[config.mk]
export PLATFORM = ihp-sg13g2
export DESIGN_NAME = instruction_fetch_unit
export DESIGN_NICKNAME = d
export VERILOG_FILES = /design/src/rtl/instruction_fetch_unit.sv
export SDC_FILE = /design/constraint.sdc
export NUM_CORES = 1
export LEC_CHECK = 0
export ABC_AREA = 1
export BUFFER_PORTS_ARGS = -buffer_cell sg13g2_buf_2
export CAP_MARGIN = 25
export CORE_MARGIN = 18
export CORE_UTILIZATION = 60
export DETAILED_ROUTE_END_ITERATION = 16
export HOLD_SLACK_MARGIN = 0.03
export PLACE_DENSITY = 0.89
export SYNTH_ARGS = -nofsm -noshare
export SYNTH_HDL_FRONTEND = slang
export SYNTH_SLANG_ARGS = --single-unit
[constraint.sdc]
create_clock -name clk -period 3.3 [get_ports clk]
set_clock_uncertainty 0.1 [all_clocks]
set_input_delay 0 -clock clk [delete_from_list [all_inputs] [get_ports clk]]
set_output_delay 0 -clock clk [all_outputs]
set_load 0.1 [all_outputs]
[src/rtl/instruction_fetch_unit.sv]
// instruction_fetch_unit
//   Fetch/issue stage. It holds the PC and issues one outstanding request at a
//   time to instruction memory. Returned words go into a small prefetch FIFO,
//   and one instruction per cycle is presented to decode. A taken branch
//   flushes the FIFO, drops any in-flight data and restarts at the target.
//
// Ports
//   clk, reset_n          clock (rising edge), asynchronous active-low reset
//   imem_req/imem_addr    registered memory request and its address
//   imem_ack/imem_rdata   response strobe and returned instruction word
//   stall                 decode hold; freezes the output instruction
//   branch_taken/_target  redirect pulse and its address
//   instruction, instruction_pc, instruction_valid   registered issue outputs
//   fifo_count            prefetch FIFO occupancy
//
// Optional build macro IFU_PERF_COUNT_EN adds the saturating counters
// perf_fetch_count (words pushed) and perf_flush_count (branches taken).
module instruction_fetch_unit #(
    parameter int unsigned ADDR_WIDTH = 8,
    parameter int unsigned FIFO_DEPTH = 4,
    parameter int unsigned RESET_PC   = 0,
    parameter int unsigned PC_STEP    = 4
) (
    input  logic                          clk,
    input  logic                          reset_n,
    output logic                          imem_req,
    output logic [ADDR_WIDTH-1:0]         imem_addr,
    input  logic                          imem_ack,
    input  logic [31:0]                   imem_rdata,
    input  logic                          stall,
    input  logic                          branch_taken,
    input  logic [ADDR_WIDTH-1:0]         branch_target,
    output logic [31:0]                   instruction,
    output logic [ADDR_WIDTH-1:0]         instruction_pc,
    output logic                          instruction_valid,
    output logic [$clog2(FIFO_DEPTH):0]   fifo_count
`ifdef IFU_PERF_COUNT_EN
    ,
    output logic [15:0]                   perf_fetch_count,
    output logic [15:0]                   perf_flush_count
`endif
);

    localparam int unsigned PW = $clog2(FIFO_DEPTH);
    localparam int unsigned CW = PW + 1;
    localparam logic [CW-1:0]         DEPTH_C = CW'(FIFO_DEPTH);
    localparam logic [ADDR_WIDTH-1:0] STEP_C  = ADDR_WIDTH'(PC_STEP);
    localparam logic [ADDR_WIDTH-1:0] RESET_C = ADDR_WIDTH'(RESET_PC);

    typedef enum logic [1:0] {
        S_IDLE,
        S_WAIT,
        S_DISCARD
    } state_t;

    state_t                state, state_n;
    logic [ADDR_WIDTH-1:0] pc, pc_n, addr_n;
    logic                  req_n;
    logic [31:0]           fifo_data [FIFO_DEPTH];
    logic [ADDR_WIDTH-1:0] fifo_pc   [FIFO_DEPTH];
    logic [PW-1:0]         wr_ptr, rd_ptr;
    logic [CW-1:0]         count_n;
    logic                  push, pop;

    // Branch overrides everything: no push of same-cycle data, no pop.
    assign push = (state == S_WAIT) && imem_ack && !branch_taken;
    assign pop  = !branch_taken && !stall && (fifo_count != '0);

    always_comb begin
        count_n = fifo_count;
        if (branch_taken)
            count_n = '0;
        else if (push && !pop)
            count_n = fifo_count + CW'(1);
        else if (!push && pop)
            count_n = fifo_count - CW'(1);
    end

    // pc tracks the address of the outstanding request while in S_WAIT and
    // advances only when that request is acknowledged.
    always_comb begin
        state_n = state;
        req_n   = imem_req;
        addr_n  = imem_addr;
        pc_n    = pc;
        if (branch_taken) begin
            pc_n = branch_target;
            case (state)
                S_WAIT, S_DISCARD: begin
                    // The in-flight request must still complete; keep req/addr.
                    if (imem_ack) begin
                        state_n = S_IDLE;
                        req_n   = 1'b0;
                    end else begin
                        state_n = S_DISCARD;
                    end
                end
                default: state_n = S_IDLE;
            endcase
        end else begin
            case (state)
                S_IDLE: begin
                    if (fifo_count < DEPTH_C) begin
                        state_n = S_WAIT;
                        req_n   = 1'b1;
                        addr_n  = pc;
                    end
                end
                S_WAIT: begin
                    if (imem_ack) begin
                        pc_n = pc + STEP_C;
                        if (count_n < DEPTH_C) begin
                            addr_n = pc + STEP_C;
                        end else begin
                            state_n = S_IDLE;
                            req_n   = 1'b0;
                        end
                    end
                end
                S_DISCARD: begin
                    if (imem_ack) begin
                        state_n = S_IDLE;
                        req_n   = 1'b0;
                    end
                end
                default: state_n = S_IDLE;
            endcase
        end
    end

    always_ff @(posedge clk or negedge reset_n) begin
        if (!reset_n) begin
            state     <= S_IDLE;
            pc        <= RESET_C;
            imem_req  <= 1'b0;
            imem_addr <= RESET_C;
        end else begin
            state     <= state_n;
            pc        <= pc_n;
            imem_req  <= req_n;
            imem_addr <= addr_n;
        end
    end

    // FIFO storage needs no reset; occupancy and pointers define validity.
    always_ff @(posedge clk) begin
        if (push) begin
            fifo_data[wr_ptr] <= imem_rdata;
            fifo_pc[wr_ptr]   <= pc;
        end
    end

    always_ff @(posedge clk or negedge reset_n) begin
        if (!reset_n) begin
            wr_ptr     <= '0;
            rd_ptr     <= '0;
            fifo_count <= '0;
        end else begin
            fifo_count <= count_n;
            if (branch_taken) begin
                wr_ptr <= '0;
                rd_ptr <= '0;
            end else begin
                if (push)
                    wr_ptr <= wr_ptr + PW'(1);
                if (pop)
                    rd_ptr <= rd_ptr + PW'(1);
            end
        end
    end

    always_ff @(posedge clk or negedge reset_n) begin
        if (!reset_n) begin
            instruction       <= '0;
            instruction_pc    <= '0;
            instruction_valid <= 1'b0;
        end else if (branch_taken) begin
            instruction       <= '0;
            instruction_valid <= 1'b0;
        end else if (!stall) begin
            if (pop) begin
                instruction       <= fifo_data[rd_ptr];
                instruction_pc    <= fifo_pc[rd_ptr];
                instruction_valid <= 1'b1;
            end else begin
                instruction       <= '0;
                instruction_valid <= 1'b0;
            end
        end
    end

`ifdef IFU_PERF_COUNT_EN
    always_ff @(posedge clk or negedge reset_n) begin
        if (!reset_n) begin
            perf_fetch_count <= '0;
            perf_flush_count <= '0;
        end else begin
            if (push && (perf_fetch_count != '1))
                perf_fetch_count <= perf_fetch_count + 16'd1;
            if (branch_taken && (perf_flush_count != '1))
                perf_flush_count <= perf_flush_count + 16'd1;
        end
    end
`endif

endmodule

Yosys cells after proc, flatten, opt, wreduce, memory -nomap -nowiden
Memories as Yosys holds them, arrays and structs flattened. A register that Yosys moved wholly into a read port is not among the register bits.
Cells that the tools add are included.
{ "op_classes": {"n_addsub": 5, "order_cmp": 2, "eq_ne": 11, "n_mux": 37, "n_bitwise": 2, "reduce_logical": 25} }
{ "ops": {"columns": ["cell", "n"], "rows": [
  ["$mux W32", 3],
  ["$mux W8", 6],
  ["$mux W2", 11],
  ["$pmux W8 S2", 1],
  ["$ne A3 B3 Y1 const B", 4],
  ["$mux W1", 11],
  ["$reduce_and A5 Y1", 2],
  ["$reduce_bool A2 Y1", 5],
  ["$mux W3", 3],
  ["$add A8 B3 Y8 const B", 1],
  ["$logic_and A1 B1 Y1", 6],
  ["$lt A3 B3 Y1 const B", 2],
  ["$ne A2 B1 Y1 const B", 3],
  ["$pmux W2 S3", 1],
  ["$logic_not A1 Y1", 5],
  ["$add A2 B1 Y2 const B", 2],
  ["$ne A2 B2 Y1 const B", 2],
  ["$reduce_and A4 Y1", 1],
  ["$reduce_bool A4 Y1", 1],
  ["$add A3 B1 Y3 const B", 1],
  ["$pmux W1 S3", 1],
  ["$reduce_and A3 Y1", 1],
  ["$reduce_bool A3 Y1", 1],
  ["$sub A3 B1 Y3 const B", 1],
  ["other kinds (6)", 7]
]} }
{ "word_totals": {"register_bits": 59, "ram_bits": 160, "output_inout_bits": 53, "word_cells": 93, "memories": 2} }
{ "mem_list": {"columns": ["memory", "words", "width", "read_ports", "rd_ports_with_merged_regs", "write_ports", "line_no", "rtl"], "rows": [
  ["fifo_data", 4, 32, 1, 0, 1, "59", "logic [31:0] fifo_data [FIFO_DEPTH];"],
  ["fifo_pc", 4, 8, 1, 1, 1, "60", "logic [ADDR_WIDTH-1:0] fifo_pc [FIFO_DEPTH];"]
]} }

Logic depth before layout (Yosys ltp)
Gate-level depths: netlist of the first run.
{ "logic_depth": {"ltp_word": 13, "ltp_mapped": 15, "depth_no_buf": 12} }

Least setup slack after synthesis of the first run
OpenSTA, ideal clock, no wires.
{ "synth_path": {"path_kind": "reg-to-reg", "start": "register fifo_count[2]", "end": "register imem_addr[0]", "setup_time_ns": 0.122, "arrival_time_ns": 1.397, "setup_slack_ns": 1.681, "path_stages_with_launch": 14, "n_path_buf": 2, "path_cell_list": "dfrbpq_1 inv_1 a21oi_1 buf_4 nor2_2 nand3_1 nand2_1 nand3_1 nand2_2 nand2_2 buf_8 nand2_2 nand2_1 nand2_1"} }
{ "synth_via": {"elab_chain_len": 9, "word_cells_on_any_way": 15, "classes_between": "add/sub: 2; order compare: 2; eq/ne: 2; mux: 3; reduce/logical: 6"} }
{ "synth_lines": {"columns": ["item", "line_no", "rtl"], "rows": [
  ["start: declaration", "36", "output logic [$clog2(FIFO_DEPTH):0] fifo_count"],
  ["start signal: assignment", "159", "fifo_count <= count_n;"],
  ["branches (longest 8 deep; another with $sub A3 B1 Y3)", null, null],
  ["$reduce_and A5 Y1 (no line) (*)", null, null],
  ["end signal: assignment", "141", "imem_addr <= addr_n;"],
  ["end: declaration", "27", "output logic [ADDR_WIDTH-1:0] imem_addr,"]
]} }
Mark *: on every way between the ends.
A chain may end at the register's enable or synchronous reset.

Worst setup path in the final report of the first run
{ "layout_path": {"start": "register state[1]", "end": "memory fifo_data[2][9]"} }
{ "layout_via": {"elab_chain_len": 5} }
{ "layout_lines": {"columns": ["item", "line_no", "rtl"], "rows": [
  ["start: declaration", "56", "state_t state, state_n;"],
  ["start signal: assignment", "138", "state <= state_n;"],
  ["$eq A2 B1 Y1", "66", "assign push = (state == S_WAIT) && imem_ack && !branch_taken;"],
  ["$logic_and A1 B1 Y1 (2 in series)", "66", null],
  ["$mux W1", "147", "if (push) begin"],
  ["$mux W1 (not written as such)", "148", "fifo_data[wr_ptr] <= imem_rdata;"],
  ["end: declaration", "59", null]
]} }
No other way between the ends.

==> flow_summary.ini, run 1 <==
[power]
switching_share_pct = 27.7
pwr-share-clk_pct = 25.9
power_density_nw_per_um2 = 411
netSwitchingPower_uw = 2650
seqPwrFrac_pct = 51.5
internal-power_uw = 6920
combPwrFrac_pct = 22.6
peakVddDrop_mv = 6.87
leakage_uw = 0.635

[place]
place_hpwl_mm = 26.7
portBuffers = 97
gp_congestion = 0.480
dpl-instance-area_um2 = 20800

[routing]
drtAntennaViolNets = 0
drt_wl_total_mm = 37.8
via_per_inst = 5.92
via_count = 9086
firstDrtPassIters = 5
drc = 0
wl_per_cell_um = 24.6
dr.first_iter.drc_count = 523

[run]
max_cap_violations = 0

[synth]
ys_seq_area_share_pct = 59.8
ys_types = 25
ys_warn_count = 1
syn-cell-area_um2 = 18600
syn_avg_cell_area_um2 = 16.1
ys_ff_latch = 227
netlist_instances = 1157

[timing]
rsz0062_at_grt = false
worst_slew_pin_slew_ns = 0.422
max_freq_ghz = 0.485
slew_headroom_pct = 83.2
fin_crit_ns = 2.06
setup_tns_ns = 0
setup_violations = 0
drv_fanout = 0
drv_slew = 0
finalHoldViolations = 0
fin_crit_sh_pct = 62.5

[worst_hold_path]
hp-class = input port to flop
hold_start = branch_target[0]

[critical_path]
path_max_fanout = 8
critical_path.max_stage_delay_ns = 0.38
crit_path_start = state[1]
worstPathRequired_ns = 3.36
slowest_stage = nand3_1
worst-endpoint-arrival_ns = 2.12
cp-end-kind = flop
reg2reg_from = state[1]
worstPathCellList = nor2_2 -> nand3_1 -> inv_4 -> nand3_1 -> buf_2 -> buf_1 -> buf_1 -> buf_1 -> nand2_1 -> o21ai_1
start_kind = flop
path_common_cell = buf_1
worstSetupPathType = flop to flop

[layout]
nFillCells = 1188
antennaDiodeCount = 0
area_growth_pct = 25.3
multi_input_area_um2 = 5970
post-route-util_pct = 76.3
stdcell_area_um2 = 23300
regArea_um2 = 11100
layout-drive-gt1-share_pct = 9.71
fin_nets = 1578

[die]
core_um2 = 30500
rows = 46
start_util_pct = 60.9
die_y_um = 212
die_width_um = 212
dieArea_um2 = 45000
num_io_pins = 98
taps = 0

[outcome]
status = finished, final reports clean

[clocking]
htree_num_levels = 3
cts_tree = done
clkSinkCount = 227
cts_buffers = 38
cts_root_buf = buf_8
insertion_delay_ns = 0.29
clock_path_buffers = 3
cts.reportedPaths.clkPinSlew_ns = 0.03

[global_routing]
grt-ovfl-total = 0
top_usage_layer = Metal2
gr-usage-metal2_pct = 30.7
metal3_usage_pct = 15.5
groute.usage.overall_pct = 11.1
globalRoutemetal4Util_pct = 0.197
grt_pass1_wl_mm = 59.7
first_global_vias = 8772
antenna_found_initial = 0
grt_start_max_net_pins = 9
## area by class of cell
cell class / count / area share [%]
Tie cell: 160 / 4.98
Sequential cell: 227 / 47.7
Clock buffer: 42 / 7.33
Timing Repair Buffer: 255 / 10.5
Multi-Input combinational cell: 690 / 25.6
Inverter: 161 / 3.79
## final timing paths
path | endpoint | slack, ns | cells after the start
hold / removal | pc[0] | 0.17 | 4
setup reg to reg | fifo_data[2][9] | 1.24 | 10
min in group asynchronous | instruction_pc[6] | 0.24 | 2
setup / recovery | fifo_data[2][9] | 1.24 | 10
max in group asynchronous | instruction[18] | 2.04 | 5
hold reg to reg | fifo_data[2][1] | 0.19 | 2
## layer usage
metal,part of all wire [%],wire (um),vias up
Metal2,55,20800,4184
Metal4,5.2,1960,0
Metal5,0,0,-
Metal1,-,-,4545
Metal3,40,15000,357
## flip-flops by register name (all words and copies together), names as in the netlist
name / cells
instruction_valid: 1
fifo_pc: 32
imem_req: 1
fifo_count: 3
pc: 8
imem_addr: 8
state: 2
instruction_pc: 8
fifo_data: 128
instruction: 32
wr_ptr: 2
rd_ptr: 2
## critical path: cells and delay by family (launching register included)
kind / cells / cell delay, ns
and+or+nand+nor: 4 / 0.84
AOI/OAI and AO/OA: 1 / 0.06
DFF: 1 / 0.19
buffers and inverters: 5 / 0.74
## cell families after synthesis
kind of cell,share of synthesized area [%]
buffers and inverters,8.06
xor gates and xnor gates,0.390
AOI/OAI and AO/OA,18.7
and+or+nand+nor,12.2
muxes,0.780
DFF,59.8
other,0.0390
## stage by stage
| step | setup WS, ns | std cells | total power, uW | hold WS, ns |
|---|---|---|---|---|
| 3_3_place_gp | 1.45 | 1446 | 6920 | 0.0659 |
| 3_5_place_dp | 1.30 | 1446 | 7010 | 0.0770 |
| 6_report | 1.24 | 1535 | 9570 | 0.169 |
| 2_1_floorplan | 1.68 | 1316 | 6440 | -0.00299 |
| 4_1_cts | 1.26 | 1535 | 9520 | 0.158 |
| 5_1_grt | 1.02 | 1535 | 9920 | 0.142 |
## cells in the final DEF, fill, tap and decap left out
master / netlist / layout
o21ai_1: 297 / 297
dfrbpq_1: 227 / 227
nand2_1: 209 / 209
tiehi: 1 / 160
inv_1: 159 / 159
buf_1: 73 / 110
buf_2: 1 / 98
a21oi_1: 83 / 83
nand3_1: 56 / 56
dlygate4sd3_1: 0 / 47
buf_16: 0 / 33
nor2_1: 15 / 15
buf_8: 2 / 9
mux2_1: 8 / 8
nor2_2: 4 / 4
xnor2_1: 4 / 4
nand2_2: 3 / 3
a22oi_1: 3 / 3
nand2b_1: 2 / 2
nor3_1: 2 / 2
inv_4: 1 / 1
inv_2: 1 / 1
nor2b_1: 1 / 1
xor2_1: 1 / 1
and2_1: 1 / 1
nand3b_1: 1 / 1
## power by group through the flow
stage | Combinational [uW] | Sequential [uW] | Clock [uW]
final | 2160 | 4930 | 2480
after global routing | 2360 | 4980 | 2580
after CTS | 2130 | 4930 | 2460
after detailed placement | 2060 | 4950 | 0
after global placement | 1990 | 4920 | 0
after floorplan | 1010 | 5430 | 0
## synthesized netlist by cell type
cell type	instances	area share, %
o21ai_1	297	14
dfrbpq_1	227	60
nand2_1	209	8.2
inv_1	159	4.7
a21oi_1	83	4.0
buf_1	73	2.8
nand3_1	56	2.7
nor2_1	15	0.59
mux2_1	8	0.78
nor2_2	4	0.23
xnor2_1	4	0.31
a22oi_1	3	0.17
nand2_2	3	0.18
buf_4	2	0.16
buf_8	2	0.25
nand2b_1	2	0.098
nor3_1	2	0.098
and2_1	1	0.049
buf_2	1	0.049
inv_2	1	0.039
inv_4	1	0.059
nand3b_1	1	0.068
nor2b_1	1	0.049
tiehi	1	0.039
xor2_1	1	0.078
## what timing repair did
action	CTS	global route
resized for setup	0	0
hold endpoints to repair	155	0
setup buffers	0	0
setup endpoints to repair	0	0
hold buffers	47	0
Power figures use the tool's default switching activity.
==> run 2, diff against run 1 <==
--- a/config.mk
+++ b/config.mk
@@ -5,14 +5,14 @@
 export SDC_FILE = /design/constraint.sdc
 export NUM_CORES = 1
 export LEC_CHECK = 0
-export ABC_AREA = 1
+export ABC_AREA = 0
 export BUFFER_PORTS_ARGS = -buffer_cell sg13g2_buf_2
 export CAP_MARGIN = 25
 export CORE_MARGIN = 18
-export CORE_UTILIZATION = 60
+export CORE_UTILIZATION = 58
 export DETAILED_ROUTE_END_ITERATION = 16
 export HOLD_SLACK_MARGIN = 0.03
-export PLACE_DENSITY = 0.89
+export PLACE_DENSITY = 0.86
 export SYNTH_ARGS = -nofsm -noshare
 export SYNTH_HDL_FRONTEND = slang
 export SYNTH_SLANG_ARGS = --single-unit
==> constraint.sdc (replaced) <==
create_clock -name clk -period 1.9 [get_ports clk]
set_clock_uncertainty 0.1 [all_clocks]
set_input_delay 0 -clock clk [delete_from_list [all_inputs] [get_ports clk]]
set_output_delay 0 -clock clk [all_outputs]
set_load 0.1 [all_outputs]
==> run 2 against run 1 <==
  * Combinational power decreased by 5%
  * Register-to-register slack got worse by 0.95 ns
  * Area after synthesis down 2.3%
  * Clock power grew 72%
  * Sequential share of layout area increased by 1.4 points
  * Final cell count down 33%
  * Utilization down 2.6 points
  * First-iteration DRC count shrank 50%
  * Synthesized cell count is 43% lower
  * Total power is 48% higher
  * Sequential cell count stayed put
  * Critical endpoint is now pc[4]
==> flow_summary.ini, run 2 <==
[layout]
antennaDiodeCount = 0
finalNonFillerCells = 1036
final_common_cell = dfrbpq_1
fin_nets = 1079
area_growth_pct = 24.6
layout-drive-gt1-share_pct = 15.9
top_regs = fifo_data (128), fifo_pc (32), instruction (32)
final_cell_mix = 227 x dfrbpq_1, 181 x mux2_1, 160 x tiehi
largest-register = fifo_data
post-route-util_pct = 73.7
largest_reg_flops = 128

[power]
leakage_uw = 0.690
peakVddDrop_mv = 6.38
power_density_nw_per_um2 = 627

[timing]
whs_ns = 0.164
finalHoldViolations = 0
drv_slew = 0
rsz0062_at_grt = false
worst_slew_pin_slew_ns = 0.633
setup_violations = 0
fin_crit_sh_pct = 84.9
slew_headroom_pct = 74.8
max_freq_ghz = 0.620
fin_ws_ns = 0.287
setup_tns_ns = 0
fin_crit_ns = 1.61
drv_fanout = 0

[routing]
drt-metal2-wl_mm = 16.6
drt_wl_total_mm = 30.6
firstDrtPassIters = 4
drc = 0
metal3RoutedLength_mm = 13.4
via_per_inst = 5.80
via_count = 6007
wl_per_cell_um = 29.5
drtAntennaViolNets = 0
route.metal4.wl_um = 481
dr.first_iter.drc_count = 260

[critical_path]
worstPathCellList = nor2b_1 -> nand4_1 -> xor2_1 -> o21ai_1 -> dlygate4sd3_1
reg2reg_from = state[0]
slowest_stage = dlygate4sd3_1
cp-end-kind = flop
start_kind = flop
worst-endpoint-arrival_ns = 1.69
r2r-end = pc[4]
ff2ff_setup_slack_ns = 0.29
worstPathRequired_ns = 1.97
worstSetupPathType = flop to flop
critical_path.max_stage_delay_ns = 0.39
r2r.worst_path.cells = 5
path_max_fanout = 8

[outcome]
status = finished, final reports clean

[die]
num_io_pins = 98
taps = 0
rows = 46
start_util_pct = 59.2
die_y_um = 213
dieArea_um2 = 45400
die_width_um = 213
core_um2 = 30700

[synth]
syn_avg_cell_area_um2 = 27.3
synth_flop_cell = dfrbpq_1
ys_seq_area_share_pct = 61.2
synth_top_cell_by_area = dfrbpq_1
syn-cell-area_um2 = 18200
post-synth-top-count-cell = dfrbpq_1
synthTopCellsByCount = 227 x dfrbpq_1, 181 x mux2_1, 41 x inv_1, 40 x mux4_1, 34 x a22oi_1
netlist_instances = 665
ys_types = 32
ys_warn_count = 1
synthTopCellsByArea = dfrbpq_1 61%, mux2_1 18%, mux4_1 8.4%, buf_8 2.2%, a22oi_1 2.0%
ys_ff_latch = 227
synth_top_area_share_pct = 61.2

[global_routing]
metal3_usage_pct = 14.3
globalRoutemetal4Util_pct = 0.0293
grt_start_max_net_pins = 9
gr-usage-metal2_pct = 23.0
antenna_found_initial = 0
top_usage_layer = Metal2
first_global_vias = 6711
grt-ovfl-total = 0
grt_pass1_wl_mm = 47.8
groute.usage.overall_pct = 9.10

[place]
gp_congestion = 0.519
place_hpwl_mm = 22.0
portBuffers = 97
dp.cells = 948
dp_slack_ns = 0.334

[clocking]
htree_num_levels = 3
clock_path_buffers = 3
cts.reportedPaths.clkPinSlew_ns = 0.03
cts_root_buf = buf_8
insertion_delay_ns = 0.29
cts_buffers = 38
clkSinkCount = 227
cts_resized = 0
cts_tree = done

[worst_hold_path]
hold_depth = 4
hold_start = branch_target[5]
holdPathEnd = pc[5]
hp-class = input port to flop

[run]
max_cap_violations = 0
==> run 2: critical path, delay by kind of cell, from the launching register on <==
family	cells	cell delay (ns)
XOR/XNOR	1	0.13
AO/OA/AOI/OAI	1	0.10
buffers and inverters	1	0.39
flip-flops	1	0.23
AND/OR/NAND/NOR	2	0.54
==> run 2: cells by family (layout without fill, tap and decap cells) <==
group | count (synthesis) | after routing | synth area share, %
AO/OA/AOI/OAI | 50 | 50 | 2.93
XOR/XNOR | 17 | 17 | 1.36
buffers and inverters | 93 | 305 | 5.01
flip-flops | 227 | 227 | 61.2
multiplexers | 221 | 221 | 26.5
other | 1 | 160 | 0.0399
AND/OR/NAND/NOR | 56 | 56 | 3.02
==> run 2: worst max-delay path by stage <==
stage / slack [ns] / endpoint / startpoint
detailed placement: 0.33 / fifo_data[1][31] / state[0]
global placement: 0.42 / fifo_data[0][13] / state[0]
global route: 0.18 / pc[4] / state[0]
finish: 0.29 / pc[4] / state[0]
CTS: 0.31 / fifo_data[1][31] / state[0]
floorplan: 0.40 / imem_addr[0] / fifo_count[0]
==> run 2: layer usage <==
| layer | part of all wire, % | vias to the layer above |
|---|---|---|
| Metal5 | 0 | - |
| Metal4 | 1.6 | 0 |
| Metal3 | 44 | 82 |
| Metal2 | 54 | 2722 |
| Metal1 | - | 3203 |
==> run 2: metrics by stage <==
| step | instance area [um^2] | total power, uW |
|---|---|---|
| after floorplan | 19300 | 9400 |
| after global placement | 20200 | 9840 |
| after detailed placement | 20200 | 9890 |
| after CTS | 22600 | 14200 |
| after global routing | 22600 | 14600 |
| final | 22600 | 14200 |
==> run 2: area by class of cell <==
| type | count | area, um^2 |
|---|---|---|
| flip-flops and latches | 227 | 11100 |
| repair buffers | 222 | 2290 |
| multi-input cells | 344 | 6140 |
| fillers | 1170 | 8080 |
| tie cells | 160 | 1160 |
| clock buffers | 42 | 1710 |
| inverters | 41 | 223 |
==> run 2: what timing repair did <==
item / 4_1_cts / 5_1_grt
endpoints found under the setup margin: 0 / 0
setup buffers: 0 / 0
hold buffers: 46 / 0
hold endpoints to repair: 159 / 0
==> run 2: report_power, final <==
| part | internal (uW) | switching, uW |
|---|---|---|
| Combinational | 937 | 1110 |
| Clock | 2860 | 1400 |
| Sequential | 7560 | 316 |
| Total | 11400 | 2830 |
==> run 3, diff against run 2 <==
==> constraint.sdc (replaced) <==
create_clock -name clk -period 1.5 [get_ports clk]
set_clock_uncertainty 0.1 [all_clocks]
set_input_delay 0 -clock clk [delete_from_list [all_inputs] [get_ports clk]]
set_output_delay 0 -clock clk [all_outputs]
set_load 0.1 [all_outputs]
==> run 3 against run 2 <==
  * Cell area grew 1.5%
  * Global-route usage about the same
  * Combinational power grew 27%
  * Critical path depth up 2
  * First-iteration DRC count up 4.6%
  * Clock power rose by 26%
  * Sequential cell count unchanged
  * Largest power group unchanged
  * Count of clock-buffer cells in the layout unchanged
  * Total power is 27% higher
  * Utilization is 1.1 points higher
  * Largest cell class unchanged
  * Critical path type is now input port to flop
==> flow_summary.ini, run 3 (same netlist as run 2, synthesis figures left out) <==
[outcome]
status = finished, final reports clean

[timing]
rsz0062_at_grt = false
max_freq_ghz = 0.692
setup_tns_ns = 0
setup_violations = 0
worst_slew_pin_slew_ns = 0.316
drv_slew = 0
finalHoldViolations = 0
fin_crit_sh_pct = 96.3
fin_crit_ns = 1.44
drv_fanout = 0
slew_headroom_pct = 87.4

[routing]
firstDrtPassIters = 4
dr.first_iter.drc_count = 272
via_per_inst = 5.73
drc = 0
wl_per_cell_um = 29.3
via_count = 5998
drtAntennaViolNets = 0
drt_wl_total_mm = 30.7

[critical_path]
critical_path.max_stage_delay_ns = 0.40
slowest_stage = dlygate4sd3_1
worstPathRequired_ns = 1.57
crit_buf_inv = 5
worst-endpoint-arrival_ns = 1.52
start_kind = input port
path_common_cell = dlygate4sd3_1
ff2ff_setup_slack_ns = 0.11
path_max_fanout = 8
r2r.worst_path.cells = 7
worstPathCellList = dlygate4sd3_1 -> buf_2 -> buf_1 -> nand2_1 -> dlygate4sd3_1 -> o21ai_1 -> dlygate4sd3_1
worstSetupPathType = input port to flop
crit_family = buffers and inverters
reg2reg_from = state[0]
cp-end-kind = flop
r2r-end = fifo_data[1][2]

[power]
seqPwrFrac_pct = 55.4
switching_share_pct = 19.9
power_density_nw_per_um2 = 783
netSwitchingPower_uw = 3570
pwr-share-clk_pct = 30.0
internal-power_uw = 14400
leakage_uw = 0.685
combPwrFrac_pct = 14.5
peakVddDrop_mv = 7.17
power.total_uw = 18000

[die]
start_util_pct = 59.2
num_io_pins = 98
die_y_um = 213
taps = 0
die_width_um = 213
dieArea_um2 = 45400
core_um2 = 30700
rows = 46

[layout]
largest_reg_flops = 128
antennaDiodeCount = 0
area_growth_pct = 26.4
finalNonFillerCells = 1047
stdcell_area_um2 = 23000
nFillCells = 1132
final_common_cell = dfrbpq_1
largest-register = fifo_data
final_cell_mix = 226 x dfrbpq_1, 181 x mux2_1, 160 x tiehi
fin_nets = 1090
layout-drive-gt1-share_pct = 18.1
top_regs = fifo_data (128), fifo_pc (32), instruction (32)

[clocking]
htree_num_levels = 3
clock_path_buffers = 3
cts_buffers = 38
insertion_delay_ns = 0.29
cts_root_buf = buf_8
clkSinkCount = 227
cts.reportedPaths.clkPinSlew_ns = 0.02
cts_tree = done

[worst_hold_path]
hold_start = branch_target[7]
hold_depth = 4
holdPathEnd = pc[7]
hp-class = input port to flop

[place]
dpl-instance-area_um2 = 20400
dp.cells = 954
portBuffers = 97
gp_congestion = 0.505
place_hpwl_mm = 22.3

[global_routing]
grt-ovfl-total = 0
antenna_found_initial = 0
groute.usage.overall_pct = 9.09
first_global_vias = 6610
grt_pass1_wl_mm = 47.6
grt_start_max_net_pins = 9

[run]
max_cap_violations = 0
==> run 3: through the flow <==
stage          util (%)  setup WS, ns  hold WS (ns)
6_report           74.8        0.0559         0.156
3_5_place_dp       66.5        0.0647        0.0688
3_3_place_gp       66.5         0.124        0.0679
5_1_grt            74.8        0.0175         0.135
2_1_floorplan         -      0.000637      -0.00299
4_1_cts            74.7        0.0476         0.141
==> run 3: metal layers <==
metal / share of wire, % / track usage, % / wire (um)
Metal4: 1.7 / 0.0293 / 528
Metal5: 0 / 0 / 0
Metal2: 56 / 23.1 / 17200
Metal3: 42 / 14.2 / 12900
==> run 3: power by group through the flow <==
| stage | sequential, uW | clock (uW) | combinational [uW] |
|---|---|---|---|
| floorplan | 10600 | 0 | 1290 |
| global placement | 9990 | 0 | 2480 |
| detailed placement | 10000 | 0 | 2520 |
| CTS | 9970 | 5430 | 2620 |
| global route | 10000 | 5650 | 2770 |
| finish | 9970 | 5400 | 2610 |
==> run 3: worst max-delay path by stage <==
stage | from | end | cells after the start
global route | branch_taken | pc[2] | 7
CTS | state[1] | imem_addr[0] | 7
floorplan | fifo_count[1] | imem_addr[0] | 6
finish | branch_taken | pc[2] | 7
detailed placement | state[1] | imem_addr[0] | 7
global placement | state[1] | imem_addr[1] | 7
==> run 3: worst reg2reg max path: cells and delay by family, from the launching register on <==
kind          cells  stage delay, ns
mux               1            0.19
simple gates      2            0.29
flops             1            0.22
buf+inv           4            0.47
==> run 3: layout make-up <==
cell class,instances,area (um^2),share of cell area (%)
sequential,227,11100,48.4
inverter,41,223,0.972
multi-input combinational,344,6140,26.7
timing repair buffer,233,2620,11.4
tie,160,1160,5.06
clock buffer,42,1710,7.44
==> run 3: timing repair <==
item	in CTS	in global routing
endpoints found under the hold margin	161	0
setup endpoints to repair	0	9
setup buffers	0	3
hold buffers	49	0
resized for setup	0	0
